<file path="config.mk">
export PLATFORM = ihp-sg13g2
export DESIGN_NAME = demux_unit
export DESIGN_NICKNAME = d
export VERILOG_FILES = /design/src/rtl/demux_unit.sv
export SDC_FILE = /design/constraint.sdc
export NUM_CORES = 1
export LEC_CHECK = 0
export ABC_CLOCK_PERIOD_IN_PS = 1450
export BUFFER_PORTS_ARGS = -buffer_cell sg13g2_buf_2
export CORE_MARGIN = 18
export CORE_UTILIZATION = 54
export CTS_CLUSTER_DIAMETER = 120
export DETAILED_ROUTE_END_ITERATION = 10
export GPL_TIMING_DRIVEN = 1
export PLACE_DENSITY = 0.81
export SYNTH_ARGS = -nofsm -noshare
export SYNTH_HDL_FRONTEND = slang
export SYNTH_SLANG_ARGS = --single-unit
</file>
<file path="constraint.sdc">
create_clock -name clk -period 1.45 [get_ports clk]
set_input_delay 0.2175 -clock clk [delete_from_list [all_inputs] [get_ports clk]]
set_output_delay 0.2175 -clock clk [all_outputs]
set_load 0.1 [all_outputs]
</file>
<file path="src/rtl/demux_unit.sv">
// Two-lane demux: each lane stages one beat, then writes it into one of four banks. Lane 0 wins bank conflicts. Optional DEMUX_CONST_CHECK_EN adds a constant check on drains.
// Latency: 2 cycles from input presentation to bank output, plus 1 cycle for each cycle lane 1 is blocked.
// Backpressure: ready = stage empty or draining this cycle, so ready_0 is always 1. ready_1 drops only while lane 1 is blocked by lane 0.
module demux_unit (
    input  logic       clk,
    input  logic       rst,
    input  logic       clear,
    input  logic [1:0] sel_0,
    input  logic [1:0] sel_1,
    input  logic [7:0] in_0,
    input  logic [7:0] in_1,
    input  logic       valid_0,
    input  logic       valid_1,
    output logic       ready_0,
    output logic       ready_1,
    output logic [7:0] bank_0,
    output logic [7:0] bank_1,
    output logic [7:0] bank_2,
    output logic [7:0] bank_3,
    output logic [3:0] filled,
    output logic [7:0] conflicts,
    output logic       mismatch
);

    logic       r_stg_full_0;
    logic       r_stg_full_1;
    logic [1:0] r_stg_sel_0;
    logic [1:0] r_stg_sel_1;
    logic [7:0] r_stg_data_0;
    logic [7:0] r_stg_data_1;
    logic [7:0] r_bank [4];
    logic [3:0] r_filled;
    logic [7:0] r_conflicts;

    logic w_blocked_1;
    logic w_drain_0;
    logic w_drain_1;
    logic w_hs_0;
    logic w_hs_1;

    assign w_blocked_1 = r_stg_full_0 && r_stg_full_1 && (r_stg_sel_0 == r_stg_sel_1);
    assign w_drain_0   = r_stg_full_0;
    assign w_drain_1   = r_stg_full_1 && !w_blocked_1;

    assign ready_0 = !r_stg_full_0 || w_drain_0;
    assign ready_1 = !r_stg_full_1 || w_drain_1;

    // Reset outranks a handshake presented in the same cycle.
    assign w_hs_0 = valid_0 && ready_0 && !rst;
    assign w_hs_1 = valid_1 && ready_1 && !rst;

    always_ff @(posedge clk) begin
        if (rst) begin
            r_stg_full_0 <= 1'b0;
            r_stg_sel_0  <= 2'd0;
            r_stg_data_0 <= 8'd0;
        end else if (w_hs_0) begin
            r_stg_full_0 <= 1'b1;
            r_stg_sel_0  <= sel_0;
            r_stg_data_0 <= in_0;
        end else if (w_drain_0) begin
            r_stg_full_0 <= 1'b0;
        end
    end

    always_ff @(posedge clk) begin
        if (rst) begin
            r_stg_full_1 <= 1'b0;
            r_stg_sel_1  <= 2'd0;
            r_stg_data_1 <= 8'd0;
        end else if (w_hs_1) begin
            r_stg_full_1 <= 1'b1;
            r_stg_sel_1  <= sel_1;
            r_stg_data_1 <= in_1;
        end else if (w_drain_1) begin
            r_stg_full_1 <= 1'b0;
        end
    end

    // Both lanes never drain into the same bank in one cycle. A drain in a clear cycle overrides the clear.
    always_ff @(posedge clk) begin
        if (rst) begin
            for (int k = 0; k < 4; k++) r_bank[k] <= 8'd0;
            r_filled <= 4'd0;
        end else begin
            if (clear) begin
                for (int k = 0; k < 4; k++) r_bank[k] <= 8'd0;
                r_filled <= 4'd0;
            end
            if (w_drain_0) begin
                r_bank[r_stg_sel_0]   <= r_stg_data_0;
                r_filled[r_stg_sel_0] <= 1'b1;
            end
            if (w_drain_1) begin
                r_bank[r_stg_sel_1]   <= r_stg_data_1;
                r_filled[r_stg_sel_1] <= 1'b1;
            end
        end
    end

    always_ff @(posedge clk) begin
        if (rst || clear) begin
            r_conflicts <= 8'd0;
        end else if (w_blocked_1 && (r_conflicts != 8'hFF)) begin
            r_conflicts <= r_conflicts + 8'd1;
        end
    end

`ifdef DEMUX_CONST_CHECK_EN
    logic w_bad_0;
    logic w_bad_1;
    logic r_mismatch;

    // Lane 0 expects the bank number in the data. Lane 1 expects the bank number plus 3. Bank 0 is not checked.
    assign w_bad_0 = w_drain_0 && (r_stg_sel_0 != 2'd0) && (r_stg_data_0 != {6'd0, r_stg_sel_0});
    assign w_bad_1 = w_drain_1 && (r_stg_sel_1 != 2'd0) && (r_stg_data_1 != ({6'd0, r_stg_sel_1} + 8'd3));

    always_ff @(posedge clk) begin
        if (rst) begin
            r_mismatch <= 1'b0;
        end else if (w_bad_0 || w_bad_1) begin
            r_mismatch <= 1'b1;
        end else if (clear) begin
            r_mismatch <= 1'b0;
        end
    end

    assign mismatch = r_mismatch;
`else
    assign mismatch = 1'b0;
`endif

    assign bank_0    = r_bank[0];
    assign bank_1    = r_bank[1];
    assign bank_2    = r_bank[2];
    assign bank_3    = r_bank[3];
    assign filled    = r_filled;
    assign conflicts = r_conflicts;

endmodule

</file>
-- Yosys cells after proc, flatten, opt, wreduce, memory -nomap -nowiden
Memories as Yosys holds them, arrays and structs flattened.
Cells that the tools add are included.
W data, S select, Z words.
- register bits after elaboration: 34
- memories: 1
- memory bits (writable): 32
- output and inout bits: 47
- bits of input ports: 25
- word-level logic and storage cells: 64
- memories (name ; depth ; bits a word ; rd ports ; clocked after memory_dff ; wr ports ; RTL line ; source):
    r_bank ; 4 ; 8 ; 4 ; 0 ; 6 ; 31 ; logic [7:0] r_bank [4];
- reduce and logical (&&, ||, !) cells: 15
- bitwise logic cells: 6
- muxes and demuxes: 27
- $add $sub $neg: 1
- equality and inequality tests: 2
- order comparisons: 4
- operator list (cell ; count):
    $mux W8 ; 4
    $mux W4 ; 5
    $mux W1 ; 16
    $logic_and A1 B1 Y1 ; 9
    $add A8 B1 Y8 const B ; 1
    $ne A8 B8 Y1 const B ; 1
    $or A4 B4 Y4 ; 2
    $lt A2 B3 Y1 const B ; 2
    $demux W1 S2 ; 2
    $ge A2 B1 Y1 const B ; 2
    $or A1 B1 Y1 ; 4
    $logic_not A1 Y1 ; 3
    $eq A2 B2 Y1 ; 1
    $logic_or A1 B1 Y1 ; 2
    $reduce_bool A2 Y1 ; 1

-- Depth between registers and ports, before layout
Gate-level depths: netlist of run 1.
- depth in word-level cells: 9
- gate-level depth with buffers: 7
- depth with buffers taken out: 5

-- Worst setup path before layout of run 1
Ideal clock, no wire load.
- path type: flip-flop to flip-flop
- from: register r_conflicts[0] (netlist: conflicts[0])
- to: register r_conflicts[6] (netlist: conflicts[6])
- buffers on the path: 0
- clock period less this slack: 1.290 ns
- cell stages (with the launch flop): 5
- arrival time: 1.167 ns
- library setup time: 0.123 ns
- path slack: 0.160 ns
- required time: 1.327 ns
- path through: dfrbpq_1 nand4_1 nor4_2 and4_1 nor3_1
- longest elaborated chain between the ends: 2
- elaborated cells on any way between the ends: 3
- classes of those cells: add/sub (1); eq/ne (1); reduce/logical (1)
- ends and longest elaborated chain (element ; RTL line ; source):
    start, declared ; 33 ; logic [7:0] r_conflicts;
    start signal, assigned ; 105 ; r_conflicts <= r_conflicts + 8'd1;
    branches (longest 2 deep; another with $add A8 B1 Y8) ; -- ;
Several ways; the timed one is not identified.
A chain may end at the register's enable or synchronous reset.

-- Worst setup path in the final report of run 1
- from: register r_stg_sel_0[0]
- to: output port ready_1
- longest elaborated chain between the ends: 5
- ends and longest elaborated chain (element ; RTL line ; source):
    start, declared ; 27 ; logic [1:0] r_stg_sel_0;
    start signal, assigned ; 59 ; r_stg_sel_0 <= sel_0;
    $eq A2 B2 Y1 ; 41 ; assign w_blocked_1 = r_stg_full_0 && r_stg_full_1 && (r_stg_sel_0 == r_stg_sel_1);
    $logic_and A1 B1 Y1 ; 41 ;
    $logic_not A1 Y1 ; 43 ; assign w_drain_1 = r_stg_full_1 && !w_blocked_1;
    $logic_and A1 B1 Y1 ; 43 ;
    $logic_or A1 B1 Y1 ; 46 ; assign ready_1 = !r_stg_full_1 || w_drain_1;
    end, declared ; 15 ; output logic ready_1,
No other way between the ends.

==> impl_metrics.tcl, run 1 <==
set metrics [dict create \
    start_kind "flop" \
    rsz0062_at_grt "no" \
    cts_buffers 17 \
    die_h_microns 138.5 \
    dieWidth_microns 138.5 \
    start_util_pct 56.69 \
    power_mw 4.172 \
    drc 0 \
    dpl_cell_area_sq_mm 0.006750 \
    cts_num_sinks 66 \
    skew_ns 0.01222 \
    hold_viol_final 0 \
    clock_power_share_pct 33.1 \
    drive_gt1_share_pct 20.20 \
    maxCapViolCount 0 \
    fin_crit_ns 1.339 \
    cp.required_ns 1.23 \
    static-leakage-power_nw 210.3 \
    p_per_area_mw_per_mm2 575.6 \
    clock.fmax_mhz 746.6 \
    worstHoldPathType "in -> reg" \
    num_tap_cells 0 \
    synth.area.top_cells "dfrbpq_1 (57%), o21ai_1 (7.7%), a22oi_1 (6.5%), nand2_1 (6.0%), a21oi_1 (5.1%)" \
    root_buffer "buf_4" \
    rows 26 \
    insertion_delay_ns 0.33 \
    numPortBuffers 69 \
    grt_overflow 0 \
    worstMarginPinSlew_ns 0.3811 \
    yosysTopAreaCell "dfrbpq_1" \
    synth_top_area_share_pct 57.04 \
    cp_max_fo 8 \
    p_sw_mw 0.7298 \
    failed_checks "max-fanout violations" \
    ir_drop_v 0.007117 \
    seq_power_share_pct 61.4 \
    avgRoutedWirePerCell_microns 24.12 \
    synth-seq-area-share_pct 57.04 \
    synth-seq-cells 66 \
    fin_crit_sh_pct 92.37 \
    grt_pass1_vias 2894 \
    startpoint "r_stg_sel_0[0]" \
    coreArea_sq_mm 0.01000 \
    hpwl_microns 9335 \
    crit_arrival_ns 1.12 \
    fin_nets 508 \
    r2r_start "r_stg_sel_0[0]" \
    synth_cells 329 \
    postLayoutCoreUtil_pct 72.48 \
    die_area_sq_mm 0.01917 \
    routed_wl_microns 11940 \
    vias 2851 \
    tritoncts "done" \
    hold_ws_ns 0.05916 \
    drv_slew 0 \
    pre_cts_ws_ns 0.1989 \
    grt_max_degree 17 \
    fillCellCount 477 \
    grt.total_usage_pct 8.634 \
    final_cells 495 \
    outcome "finished with violations" \
    io_pins 72 \
    avgSynthCellArea_sq_um 17.23 \
    clock_path_buffers 2 \
    clk_pin_slew_worst_paths_ns 0.03 \
    holdPathStages 3 \
    vias_per_cell 5.760 \
    p_int_mw 3.442 \
    placedCellCount 462 \
    synthesis.area_sq_mm 0.005670 \
    antenna_found_initial 0 \
    switching_share_pct 17.49 \
    hp-start "in_0[6]" \
    finalInstanceArea_sq_mm 0.007249 \
    tns_ns 0 \
    antenna_cells 0 \
    critPathKind "reg -> out" \
    place.gp.congestion 0.5111 \
    postRouteAntennaNets 0 \
    crit_path_end_kind "primary output" \
    area_delta_synth_final_pct 27.84 \
    ff2ff_path_depth 6 \
    cts_hold_buf 0 \
    fanout_violations 1 \
    comb_power_share_pct 5.4 \
    firstDrtPassIters 4 \
    setup_viol_count_final 0 \
    synth_warnings 1 \
    relSlewSlack_pct 84.80 \
    setup_slack_ns 0.1106 \
    yosysUniqueCellTypes 30 \
    grt_first_pass_wirelength_microns 18530 \
    cts_max_level 4 \
    drt_iter0_drc 201 \
]
cell families after synthesis:
family,after synthesis,share of synthesized area [%]
AOI/OAI and AO/OA,115,19.57
xor gates and xnor gates,2,0.5121
buffers and inverters,28,4.257
DFF,66,57.04
muxes,1,0.3201
other,2,0.2561
and+or+nand+nor,115,18.05
per-layer routing:
layer / wire [microns] / vias to the layer above / GRT usage, %
Metal1: - / 1471 / -
Metal2: 6146 / 1278 / 22.38
Metal3: 5160 / 96 / 13.28
Metal4: 547 / 6 / 0
Metal5: 85 / - / 0
flip-flops by register name (all words and copies together) (netlist names):
name and count:
r_stg_data_1 8, r_bank 32, r_stg_sel_0 2, r_stg_data_0 8, filled 4, r_stg_full_0 1, r_stg_sel_1 2, conflicts 8
r_stg_full_1 1
final timing paths:
kind | end | slack (ns)
max | ready_1 | 0.11
max reg2reg | r_stg_data_1[4] | 0.26
min | r_stg_data_0[6] | 0.06
min reg2reg | filled[3] | 0.33
power by group through the flow:
stage          registers [mW]  logic [mW]  clock network, mW
5_1_grt                  2.57       0.247               1.49
3_3_place_gp             2.58       0.215                  0
3_5_place_dp             2.58       0.219                  0
4_1_cts                  2.56       0.222               1.40
6_report                 2.56       0.227               1.38
2_1_floorplan            2.61       0.122                  0
final cells by class:
class / instances / area, sq um / share of cell area, %
tie: 68 / 493.5 / 6.809
timing repair buffer: 90 / 821.9 / 11.34
multi-input combinational: 233 / 2185 / 30.14
clock inverter: 14 / 76.20 / 1.051
sequential: 66 / 3241 / 44.71
inverter: 7 / 39.92 / 0.5507
clock buffer: 17 / 391.9 / 5.407
cells in the final DEF (no fill, tap or decap):
cell / n
nor2_1: 9
nand3b_1: 2
a21oi_2: 1
inv_2: 1
nor3_2: 5
dfrbpq_2: 4
or2_1: 1
and4_1: 2
and2_1: 10
or4_1: 1
nand2_1: 46
nor3_1: 3
o21ai_1: 48
buf_4: 2
nor4_2: 1
tielo: 1
nand3_1: 12
xor2_1: 2
buf_1: 20
nor2b_1: 4
and3_1: 1
buf_8: 16
nand2b_1: 14
inv_1: 20
mux2_1: 1
buf_16: 1
tiehi: 67
dfrbpq_1: 62
buf_2: 68
a22oi_1: 34
nand2_2: 1
nand4_1: 3
a21oi_1: 32
timing repair:
item | CTS | global route
gates resized for setup | 0 | 6
pin swaps | 0 | 0
setup buffers | 2 | 0
endpoints found under the setup margin | 1 | 1
synthesized netlist by cell type:
| cell | n |
|---|---|
| a21oi_1 | 32 |
| a21oi_2 | 1 |
| a22oi_1 | 34 |
| and2_1 | 10 |
| and3_1 | 1 |
| and4_1 | 2 |
| buf_1 | 14 |
| buf_2 | 2 |
| buf_4 | 4 |
| buf_8 | 1 |
| dfrbpq_1 | 66 |
| inv_1 | 6 |
| inv_2 | 1 |
| mux2_1 | 1 |
| nand2_1 | 47 |
| nand2b_1 | 14 |
| nand3_1 | 12 |
| nand3b_1 | 2 |
| nand4_1 | 3 |
| nor2_1 | 9 |
| nor2b_1 | 4 |
| nor3_1 | 3 |
| nor3_2 | 5 |
| nor4_2 | 1 |
| o21ai_1 | 48 |
| or2_1 | 1 |
| or4_1 | 1 |
| tiehi | 1 |
| tielo | 1 |
| xor2_1 | 2 |
worst max-delay path: stages, from the launching register on:
cell and delay, ns:
dfrbpq_2 0.23, xor2_1 0.13, nor3_2 0.12, inv_2 0.10, buf_4 0.12, buf_16 0.09
Note: power is estimated with default switching activity, not from simulation.
==> run 2, diff against run 1 <==
--- a/config.mk
+++ b/config.mk
@@ -12,7 +12,7 @@
 export CTS_CLUSTER_DIAMETER = 120
 export DETAILED_ROUTE_END_ITERATION = 10
 export GPL_TIMING_DRIVEN = 1
-export PLACE_DENSITY = 0.81
+export PLACE_DENSITY_LB_ADDON = 0.1
 export SYNTH_ARGS = -nofsm -noshare
 export SYNTH_HDL_FRONTEND = slang
 export SYNTH_SLANG_ARGS = --single-unit
==> impl_metrics.tcl, run 2 (synthesis gave the netlist of run 1 again) <==
set metrics [dict create \
    crit_arrival_ns 1.16 \
    fanout_violations 1 \
    postLayoutCoreUtil_pct 72.39 \
    antenna_cells 0 \
    start_util_pct 56.69 \
    cts_hold_buf 0 \
    fin_nets 507 \
    postRouteAntennaNets 0 \
    layout_commonest_cell "buf_2" \
    numPortBuffers 69 \
    critPathKind "reg -> out" \
    relSlewSlack_pct 84.46 \
    die_h_microns 138.5 \
    vias_per_cell 5.713 \
    cp.required_ns 1.23 \
    vias 2822 \
    skew_ns 0.002781 \
    drt_iter0_drc 231 \
    holdPathStages 3 \
    placedCellCount 461 \
    fin_crit_ns 1.377 \
    num_tap_cells 0 \
    dpl_cell_area_sq_mm 0.006742 \
    hold_viol_final 0 \
    clock.fmax_mhz 726.2 \
    coreArea_sq_mm 0.01000 \
    failed_checks "max-fanout violations" \
    cp_max_fo 8 \
    max_stage_delay_ns 0.23 \
    tritoncts "done" \
    area_delta_synth_final_pct 27.68 \
    cp_num_buf_inv 3 \
    cts_num_sinks 66 \
    firstDrtPassIters 4 \
    cts_max_level 4 \
    setup_viol_count_final 0 \
    final_cell_mix "buf_2 (69), tiehi (67), dfrbpq_1 (62)" \
    grt_first_pass_wirelength_microns 19150 \
    die_area_sq_mm 0.01917 \
    ir_drop_v 0.009570 \
    cts_buffers 17 \
    routed_wl_microns 12290 \
    finalInstanceArea_sq_mm 0.007239 \
    grt_pass1_vias 2891 \
    final_cells 494 \
    grt_overflow 0 \
    avgRoutedWirePerCell_microns 24.87 \
    root_buffer "buf_4" \
    dieWidth_microns 138.5 \
    largest_register_ffs 32 \
    clock_path_buffers 2 \
    crit_path_end_kind "primary output" \
    cp_slowest_cell "dfrbpq_2" \
    cpLargestDelayFamily "buffers and inverters" \
    worstMarginPinSlew_ns 0.3896 \
    pre_cts_ws_ns 0.1975 \
    grt_max_degree 17 \
    top_register "r_bank" \
    critical_path.cell_chain "xor2_1, nor3_2, inv_4, buf_2, buf_16" \
    ff2ff_path_depth 6 \
    fin_crit_sh_pct 94.97 \
    p_per_area_mw_per_mm2 577.1 \
    grt.total_usage_pct 9.068 \
    insertion_delay_ns 0.33 \
    path_depth 5 \
    outcome "finished with violations" \
    drc 0 \
    drv_slew 0 \
    drive_gt1_share_pct 20.24 \
    hold_ws_ns 0.05382 \
    antenna_found_initial 0 \
    maxCapViolCount 0 \
    io_pins 72 \
    place.gp.congestion 0.5045 \
    worstHoldPathType "in -> reg" \
    hpwl_microns 9519 \
    start_kind "flop" \
    static-leakage-power_nw 211.6 \
    rows 26 \
    setup_slack_ns 0.07293 \
    clk_pin_slew_worst_paths_ns 0.03 \
]
[run 2: cell types whose count changed in the layout (fill, tap and decap cells not counted)]
cell | previous run | this run
buf_2 | 68 | 69
buf_1 | 20 | 19
inv_4 | 0 | 1
inv_2 | 1 | 0
buf_4 | 2 | 1
[run 2: final timing paths]
kind                  start         endpoint  slack, ns
max          r_stg_sel_0[0]          ready_1       0.07
min                 in_0[3]  r_stg_data_0[3]       0.05
max reg2reg  r_stg_sel_0[0]  r_stg_data_1[1]       0.20
min reg2reg       filled[2]        filled[2]       0.34
[run 2: per-layer routing]
| metal | track usage [%] | wire (microns) | vias to the layer above |
|---|---|---|---|
| Metal3 | 13.70 | 5269 | 65 |
| Metal4 | 0.1940 | 347 | 0 |
| Metal1 | - | - | 1473 |
| Metal2 | 23.64 | 6669 | 1284 |
| Metal5 | 0 | 0 | - |
[run 2: cell type report]
cell class	instances	area, sq um
Sequential cell	66	3241
Fill cell	482	2762
Multi-Input combinational cell	233	2185
Timing Repair Buffer	89	809.2
Tie cell	68	493.5
Clock buffer	17	391.9
Clock inverter	14	76.20
Inverter	7	43.55
[run 2: per-stage QoR]
stage          power, mW  TNS (ns)
6_report           4.178         0
5_1_grt            4.311  -0.01182
4_1_cts            4.189         0
3_5_place_dp       2.803         0
3_3_place_gp       2.798         0
2_1_floorplan      2.733         0
[run 2: worst min-delay path: stages]
cell	delay (ns)
buf_2	0.06
nand2_1	0.03
a21oi_1	0.05
[run 2: timing repair]
action	CTS	global route
setup buffers	2	0
gates resized for setup	2	4
setup endpoints to repair	1	1
pin swaps	1	2
[run 2: power breakdown]
part,switching (mW),total [mW],internal (mW)
registers,0.0423,2.56,2.52
clock network,0.529,1.39,0.859
logic,0.164,0.227,0.0629
total,0.735,4.18,3.44
